==> config.mk <==
export PLATFORM = asap7
export DESIGN_NAME = sn74123_mono
export DESIGN_NICKNAME = d
export VERILOG_FILES = /design/src/rtl/sn74123_mono.sv
export SDC_FILE = /design/constraint.sdc
export NUM_CORES = 1
export LEC_CHECK = 0
export BUFFER_PORTS_ARGS = -buffer_cell BUFx2_ASAP7_75t_R
export CAP_MARGIN = 20
export CORE_ASPECT_RATIO = 1.75
export CORE_UTILIZATION = 45
export CORNER = BC
export DETAILED_ROUTE_END_ITERATION = 6
export PLACE_DENSITY = 0.74
export SYNTH_ARGS = -nofsm -noshare
export SYNTH_HDL_FRONTEND = slang
export SYNTH_SLANG_ARGS = --single-unit
==> constraint.sdc <==
# times in ps, capacitances in fF
create_clock -name mclk -period 170 [get_ports mclk]
set_input_delay 17 -clock mclk [delete_from_list [all_inputs] [get_ports mclk]]
set_output_delay 17 -clock mclk [all_outputs]
set_load 1 [all_outputs]
==> src/rtl/sn74123_mono.sv <==
// sn74123_mono: dual retriggerable monostable, fully synchronous to mclk.
// Pulse widths are counted in mclk cycles. Both channels share one
// implementation, built by a generate loop over the channel index.
// Optional feature macro: SN74123_RETRIGGER_EN
//   defined   -> an edge during a pulse reloads the counter (74123 style)
//   undefined -> edges during a pulse are ignored (74121 style)
module sn74123_mono #(
  parameter int CW     = 8,
  parameter int PULSE1 = 10,
  parameter int PULSE2 = 10
) (
  input  logic mclk,
  input  logic reset,
  input  logic a1_n,
  input  logic b1,
  input  logic clr1_n,
  output logic q1,
  output logic q1_n,
  input  logic a2_n,
  input  logic b2,
  input  logic clr2_n,
  output logic q2,
  output logic q2_n
);

`ifdef SN74123_RETRIGGER_EN
  localparam bit RETRIG = 1'b1;
`else
  localparam bit RETRIG = 1'b0;
`endif

  // Channel-indexed views of the ports so one generate body serves both
  logic [1:0] a_n_w;
  logic [1:0] b_w;
  logic [1:0] clr_n_w;
  logic [1:0] q_w;

  assign a_n_w   = {a2_n, a1_n};
  assign b_w     = {b2, b1};
  assign clr_n_w = {clr2_n, clr1_n};

  assign q1   = q_w[0];
  assign q1_n = ~q_w[0];
  assign q2   = q_w[1];
  assign q2_n = ~q_w[1];

  genvar gi;
  generate
    for (gi = 0; gi < 2; gi++) begin : g_ch
      localparam int PULSE = (gi == 0) ? PULSE1 : PULSE2;
      // n-1 always fits in CW bits because n <= 2**CW
      localparam logic [CW-1:0] LOAD = CW'(PULSE - 1);

      logic          trig;
      logic          trig_edge;
      logic          trig_prev_q, trig_prev_d;
      logic          q_q, q_d;
      logic [CW-1:0] cnt_q, cnt_d;

      // The three device triggers collapse into one combined level; only
      // its rising edge fires, so a level held through reset never fires.
      assign trig      = ~a_n_w[gi] & b_w[gi] & clr_n_w[gi];
      assign trig_edge = trig & ~trig_prev_q;

      // Next-state: clear, start, optional reload, end of pulse, count down
      always_comb begin
        trig_prev_d = trig;
        q_d         = q_q;
        cnt_d       = cnt_q;
        if (!clr_n_w[gi]) begin
          q_d   = 1'b0;
          cnt_d = '0;
        end else if (trig_edge && (!q_q || RETRIG)) begin
          // Start a pulse, or restart the count of a running one
          q_d   = 1'b1;
          cnt_d = LOAD;
        end else if (q_q && (cnt_q == '0)) begin
          // Reached when idle-edge is ignored too, so the pulse still ends
          q_d = 1'b0;
        end else if (q_q) begin
          cnt_d = cnt_q - 1'b1;
        end
      end

      // State registers; trig_prev resets high so an active trigger must drop first
      always_ff @(posedge mclk or posedge reset) begin
        if (reset) begin
          trig_prev_q <= 1'b1;
          q_q         <= 1'b0;
          cnt_q       <= '0;
        end else begin
          trig_prev_q <= trig_prev_d;
          q_q         <= q_d;
          cnt_q       <= cnt_d;
        end
      end

      assign q_w[gi] = q_q;
    end
  endgenerate

endmodule

==> flow_metrics.py, run 1 <==
metrics = {
    "detailed_routing": {
        "vias": 1253,
        "finalWirelength_um": 318,
        "dr.pass1.iters": 2,
        "drt_iter0_drc": 31,
        "top_layer": "M5",
        "viasPerCell": 5.670,
        "wl_per_cell_um": 1.439,
        "wl_m3_um": 194,
        "m2Wirelength_um": 96,
        "drtAntennaViolNets": 0,
        "drcViolationCount": 0,
        "wl_m4_um": 19,
    },
    "logic_synthesis": {
        "syn_avg_cell_area_um2": 0.1476,
        "synth_sequential_area_ratio_pct": 44.29,
        "syn_inst": 116,
        "netlist.area_leader.share_pct": 44.29,
        "synth-simple-area-share_pct": 26.41,
        "syn_area_um2": 17.12,
        "synth_comb_area_leader": "simple AND/OR/NAND/NOR gates",
        "ys.flop_type": "DFFASRHQNx1",
        "synth_fa_ha_area_share_pct": 0,
        "ys_top_cells_by_area": "DFFASRHQNx1 44%, NAND2x1 5.1%, AND3x1 4.6%",
        "yosys_warnings": 1,
        "synth_compound_area_share_pct": 19.85,
        "ys_async_sr_fraction_pct": 100.0,
        "synth-seq-cells": 20,
        "synth_top_cell_by_area": "DFFASRHQNx1",
        "synth-xor-area-share_pct": 2.896,
        "synthDistinctLibCells": 31,
    },
    "setup_path": {
        "crit_type": "reg -> reg",
        "startpoint_type": "register",
        "rr_worst_depth": 4,
        "r2r-end": "g_ch[1].cnt_q[6]",
        "critical_path.endpoint": "g_ch[1].cnt_q[6]",
        "arrival_ps": 188,
        "reg2reg_slack_ps": 4,
        "worstPathRequired_ps": 192,
        "cp-end-kind": "register",
        "worstSetupStartpoint": "g_ch[1].cnt_q[2]",
        "cp_max_fo": 5,
        "r2r_start": "g_ch[1].cnt_q[2]",
    },
    "clock_network": {
        "cts-htree-levels": 1,
        "cts.clk_slew.worst_paths_ps": 26,
        "cts-root-buf": "BUFx2",
        "postCtsSetupRepairBufs": 0,
        "cts_tree": "built",
        "cts.repair.resized": 0,
        "clock_sinks": 20,
        "cts_max_path_buffers": 2,
        "numCtsBuffers": 3,
        "holdBufCountCts": 6,
        "clk_latency_ps": 35,
    },
    "die": {
        "dieArea_um2": 67.68,
        "die_h_um": 10.16,
        "rows": 29,
        "die_width_um": 6.662,
        "core_area_um2": 35.94,
        "io_pins": 12,
        "initial_core_util_pct": 47.63,
    },
    "sta": {
        "finalSetupViolCount": 0,
        "skew_ps": 3.010,
        "tns_ps": 0,
        "rsz0062_at_grt": "no",
        "fin_crit_ps": 165.7,
        "final.period_utilization_pct": 97.47,
        "holdWs_ps": 6.793,
        "max_freq_mhz": 6035,
        "slew_viol_final": 0,
        "worst_pin_slew_ps": 128.1,
        "finalHoldViolCount": 0,
        "slew_headroom_pct": 59.97,
    },
    "run_status": {
        "outcome": "finished, final reports clean",
    },
    "pwr": {
        "ir_drop_uv": 5053,
        "p_leak_uw": 0.01072,
        "powerDensity_nw_per_um2": 15810,
    },
    "final_layout": {
        "num-nets-final": 172,
        "antenna_cells": 0,
        "area_growth_pct": 27.68,
        "drive_above_1_share_pct": 35.58,
        "fill_cells": 195,
    },
    "global_routing": {
        "grt_max_degree": 21,
        "groute.usage.overall_pct": 6.194,
        "grt_pass1_wl_um": 538,
        "grt-ovfl-total": 0,
        "grt_pass1_vias": 1267,
    },
    "min_path": {
        "hold_depth": 4,
        "hold_class": "in -> reg",
    },
    "placement": {
        "dp_hpwl_um": 257.3,
        "place_congestion": 0.5312,
        "io_buffers": 11,
    },
    "flow_run": {
        "cap_violations": 0,
    },
}
==> cell usage after synthesis, drive strengths merged (3+ instances only) <==
| library cell | number |
|---|---|
| AO21 | 3 |
| NAND2 | 10 |
| OR3 | 5 |
| AND3 | 9 |
| AOI21 | 6 |
| OA21 | 7 |
| NOR2 | 3 |
| AND2 | 5 |
| BUF | 5 |
| AND4 | 7 |
| DFFASRHQN | 20 |
| OAI21 | 4 |
| XNOR2 | 3 |
| INV | 14 |
==> how the worst min path moves through the flow <==
stage | from | end | slack [ps]
finish | clr1_n | g_ch[0].cnt_q[0] | 7
global route | clr1_n | g_ch[0].cnt_q[0] | 6
CTS | clr1_n | g_ch[0].cnt_q[0] | 7
detailed placement | b1 | g_ch[0].trig_prev_q | 33
global placement | b1 | g_ch[0].trig_prev_q | 32
floorplan | clr1_n | g_ch[0].cnt_q[0] | 15
==> metrics by stage <==
step | area, um2 | instances | worst slack, ps | util (%) | total power, uW
5_1_grt | 21.86 | 221 | 0.1091 | 60.81 | 356.4
3_5_place_dp | 21.02 | 211 | 8.843 | 58.50 | 240.3
4_1_cts | 21.86 | 221 | 4.636 | 60.81 | 345.7
2_1_floorplan | 17.95 | 135 | 3.904 | - | 216.8
6_report | 21.86 | 221 | 4.308 | 60.81 | 345.5
3_3_place_gp | 21.02 | 211 | 12.95 | 58.50 | 238.2
==> cells in the final DEF (no fill, tap or decap) <==
cell | synthesis | routed
AND2x2 | 4 | 4
AND2x4 | 1 | 1
AND3x1 | 9 | 9
AND4x1 | 5 | 5
AND4x2 | 2 | 2
AND5x1 | 1 | 1
AND5x2 | 1 | 1
AO21x1 | 1 | 1
AO21x2 | 2 | 2
AO221x1 | 1 | 1
AO32x1 | 2 | 2
AOI21x1 | 6 | 6
BUFx2 | 2 | 20
BUFx3 | 2 | 12
BUFx8 | 0 | 1
DFFASRHQNx1 | 20 | 20
INVx1 | 14 | 14
NAND2x1 | 10 | 10
NAND3x1 | 2 | 2
NOR2x1 | 3 | 3
OA211x2 | 2 | 2
OA21x2 | 7 | 7
OA222x2 | 1 | 1
OA31x2 | 2 | 2
OAI21x1 | 4 | 4
OR2x2 | 1 | 1
OR3x1 | 5 | 5
OR4x1 | 1 | 1
TIEHIx1 | 1 | 20
XNOR2x1 | 1 | 1
XNOR2x2 | 2 | 2
==> kinds of logic (layout without fill, tap and decap cells) <==
group	Yosys count	in the layout
flops	20	20
buf+inv	19	47
xor+xnor	3	3
compound gates	28	28
other cells	1	20
simple gates	45	45
==> worst max-delay path, stage by stage (launching register included) <==
cell	delay, ps
DFFASRHQNx1	60
AND3x1	26
AND4x1	31
XNOR2x1	17
AO32x1	18
==> flip-flops by register name, summed over array words and instances, names as in the netlist <==
name	flops
g_ch.trig_prev_q	2
g_ch.cnt_q	16
q2	1
q1	1
==> per-layer routing <==
layer,track usage [%],up-vias
M7,0,-
M6,0,0
M5,1.745,0
M4,1.408,8
M3,15.54,61
M2,10.70,705
M1,-,479
==> power by group <==
group          internal, uW  leakage (uW)  switching, uW
sequential              120       0.00208           10.5
combinational          52.6       0.00836           56.3
clock                  50.4      0.000283           55.3
==> layout make-up <==
cell class	count	area, um2	area share [%]
Multi-Input combinational cell	76	8.413	38.49
Sequential cell	20	7.582	34.69
Timing Repair Buffer	29	2.289	10.47
Tap cell	58	1.691	7.738
Tie cell	20	0.8748	4.003
Inverter	14	0.6124	2.802
Clock buffer	4	0.3937	1.801
Power figures use the tool's default switching activity.
==> run 2: changes to the inputs <==
--- a/config.mk
+++ b/config.mk
@@ -5,13 +5,16 @@
 export SDC_FILE = /design/constraint.sdc
 export NUM_CORES = 1
 export LEC_CHECK = 0
+export ABC_AREA = 1
 export BUFFER_PORTS_ARGS = -buffer_cell BUFx2_ASAP7_75t_R
 export CAP_MARGIN = 20
 export CORE_ASPECT_RATIO = 1.75
 export CORE_UTILIZATION = 45
 export CORNER = BC
 export DETAILED_ROUTE_END_ITERATION = 6
+export GPL_TIMING_DRIVEN = 0
 export PLACE_DENSITY = 0.74
+export RECOVER_POWER = 100
 export SYNTH_ARGS = -nofsm -noshare
 export SYNTH_HDL_FRONTEND = slang
 export SYNTH_SLANG_ARGS = --single-unit
==> flow_metrics.py, run 2 <==
metrics = {
    "clock_network": {
        "cts.clk_slew.worst_paths_ps": 25,
        "numCtsBuffers": 3,
        "cts_max_path_buffers": 2,
        "cts_tree": "built",
        "clk_latency_ps": 35,
        "cts-htree-levels": 1,
        "cts-root-buf": "BUFx2",
        "clock_sinks": 20,
    },
    "pwr": {
        "p_leak_uw": 0.01439,
        "switchingPower_uw": 196.3,
        "powerDensity_nw_per_um2": 18450,
        "power_frac_clock_pct": 21.7,
        "p_seq_share_pct": 29.7,
        "swShare_pct": 40.47,
        "ir_drop_uv": 6830,
        "internal_power_uw": 288.7,
        "power_frac_comb_pct": 48.6,
    },
    "die": {
        "io_pins": 12,
        "core_area_um2": 43.39,
        "initial_core_util_pct": 46.47,
        "die_width_um": 7.060,
        "dieArea_um2": 76.64,
        "die_h_um": 10.86,
        "rows": 32,
    },
    "logic_synthesis": {
        "synth_comb_area_leader": "simple AND/OR/NAND/NOR gates",
        "syn_avg_cell_area_um2": 0.1400,
        "synth_sequential_area_ratio_pct": 37.60,
        "synth_fa_ha_area_share_pct": 0,
        "yosys_warnings": 1,
        "yosysMostFrequentCell": "NAND2x1",
        "ys_async_sr_fraction_pct": 100.0,
        "syn_inst": 144,
        "synth_top_cell_by_area": "DFFASRHQNx1",
        "synth-seq-cells": 20,
        "synthDistinctLibCells": 21,
        "synth_compound_area_share_pct": 13.74,
        "ys.flop_type": "DFFASRHQNx1",
        "synth-simple-area-share_pct": 32.90,
        "netlist.area_leader.share_pct": 37.60,
        "yosys-top-cells-count": "24 x NAND2x1, 21 x INVx1, 20 x DFFASRHQNx1",
        "synth-xor-area-share_pct": 8.749,
        "syn_area_um2": 20.16,
        "ys_top_cells_by_area": "DFFASRHQNx1 38%, NAND2x1 10%, NAND3x1 10%",
    },
    "placement": {
        "place_congestion": 0.5038,
        "dp.cells": 238,
        "dp_hpwl_um": 267.2,
        "io_buffers": 11,
    },
    "setup_path": {
        "r2r-end": "g_ch[0].cnt_q[4]",
        "cp-end-kind": "register",
        "worstPathRequired_ps": 192,
        "arrival_ps": 187,
        "rr_worst_depth": 7,
        "r2r_start": "g_ch[0].cnt_q[0]",
        "cp_max_fo": 4,
        "crit_type": "reg -> reg",
        "startpoint_type": "register",
        "reg2reg_slack_ps": 5,
    },
    "final_layout": {
        "area_growth_pct": 30.37,
        "fill_cells": 217,
        "layout_common_cells": "23 x NAND2x1, 21 x INVx1, 20 x BUFx2, 20 x DFFASRHQNx1, 20 x TIEHIx1",
        "drive_above_1_share_pct": 33.17,
        "stdcell_count": 263,
        "final_util_pct": 60.58,
        "final_common_cell": "NAND2x1",
        "largest_registers": "g_ch.cnt_q x16, g_ch.trig_prev_q x2",
        "largest_register_ffs": 16,
        "antenna_cells": 0,
        "top_register": "g_ch.cnt_q",
        "num-nets-final": 208,
    },
    "sta": {
        "worst_pin_slew_ps": 127.8,
        "finalSetupViolCount": 0,
        "slew_headroom_pct": 60.08,
        "rsz0062_at_grt": "no",
        "max_freq_mhz": 6075,
        "finalHoldViolCount": 0,
        "skew_ps": 2.972,
        "fin_crit_ps": 164.6,
        "final.period_utilization_pct": 96.83,
        "slew_viol_final": 0,
    },
    "global_routing": {
        "grt_pass1_wl_um": 588,
        "grt_max_degree": 21,
        "groute.usage.overall_pct": 5.921,
        "grt_pass1_vias": 1341,
        "grt-ovfl-total": 0,
    },
    "detailed_routing": {
        "drt_iter0_drc": 19,
        "wl_m4_um": 13,
        "viasPerCell": 5.004,
        "drcViolationCount": 0,
        "top_layer": "M5",
        "finalWirelength_um": 357,
        "wl_m3_um": 221,
        "dr.pass1.iters": 2,
        "drtAntennaViolNets": 0,
        "wl_per_cell_um": 1.357,
        "m2Wirelength_um": 111,
        "vias": 1316,
    },
    "flow_run": {
        "cap_violations": 0,
    },
    "min_path": {
        "hold_class": "in -> async",
    },
    "run_status": {
        "outcome": "finished, final reports clean",
    },
}
-- run 2: cell types whose count changed after synthesis, moves of 3 or more --
cell and change:
NOR2x1 +7, NOR2x2 +4, INVx1 +7, NAND3x1 +11
OA21x2 -5, XOR2x2 +9, OAI21x1 +11, AO21x1 +3
AND4x1 -5, OR3x1 -5, NAND2x1 +14, AND3x1 -8
-- run 2: how the worst max path moves through the flow --
stage	slack (ps)	start	end
floorplan	-5	q2	g_ch[1].cnt_q[2]
global placement	-18	g_ch[1].cnt_q[0]	g_ch[1].cnt_q[3]
detailed placement	-21	g_ch[1].cnt_q[0]	g_ch[1].cnt_q[3]
CTS	0.6	g_ch[1].cnt_q[1]	g_ch[1].cnt_q[4]
global route	0.4	g_ch[0].cnt_q[0]	g_ch[0].cnt_q[4]
finish	5	g_ch[0].cnt_q[0]	g_ch[0].cnt_q[4]
-- run 2: cell type report --
cell class              count  area (um2)  area share (%)
inverters                  25       1.210           4.603
plain buffers               2      0.2333          0.8874
clock buffers               4      0.3937           1.498
multi-input cells          96       11.34           43.15
well taps                  64       1.866           7.099
flip-flops and latches     20       7.582           28.84
tie cells                  20      0.8748           3.328
repair buffers             32       2.785           10.59
-- run 2: power groups by stage --
| stage | clock network, uW | registers, uW | logic [uW] |
|---|---|---|---|
| final | 105 | 144 | 236 |
| after global routing | 112 | 145 | 244 |
| after CTS | 106 | 144 | 228 |
| after detailed placement | 0 | 151 | 204 |
| after global placement | 0 | 151 | 201 |
| after floorplan | 0 | 150 | 181 |
-- run 2: per-layer routing --
layer  GRT usage (%)  vias to the layer above
M7                 0                        -
M6                 0                        0
M5             1.881                        0
M4             1.250                       14
M3             14.72                       38
M2             10.22                      730
M1                 -                      534
-- run 2: kinds of logic (layout without fill, tap and decap cells) --
logic type | count (synthesis) | in the layout
other cells | 1 | 20
compound gates | 25 | 25
flops | 20 | 20
xor+xnor | 11 | 11
simple gates | 60 | 60
buf+inv | 27 | 63
-- run 2: repair_timing --
action	in CTS	in global routing
resized for setup	1	3
hold buffers	6	0
setup buffers	11	4
endpoints found under the setup margin	18	11
hold endpoints to repair	7	0
pin swaps	5	3
-- run 2: worst max-delay path, cell delays in order, from the launching register on --
cell and delay [ps]:
DFFASRHQNx1 54, BUFx3 22, AND2x2 16, NAND2x1 14, OAI21x1 13, NOR2x1 15
NAND2x1 9, NAND2x1 9
-- run 2: stage by stage --
step | worst slack (ps) | setup TNS, ps | hold WS, ps | area [um2] | total power [uW]
floorplan | -4.654 | -18.17 | 14.62 | 21.13 | 330.7
global placement | -18.24 | -191.7 | 29.18 | 23.79 | 351.7
detailed placement | -21.18 | -246.7 | 29.32 | 23.79 | 355.7
CTS | 0.6360 | 0 | 8.360 | 25.82 | 479.3
global route | 0.4234 | 0 | 8.627 | 26.29 | 501.0
finish | 5.394 | 0 | 9.403 | 26.29 | 485.0
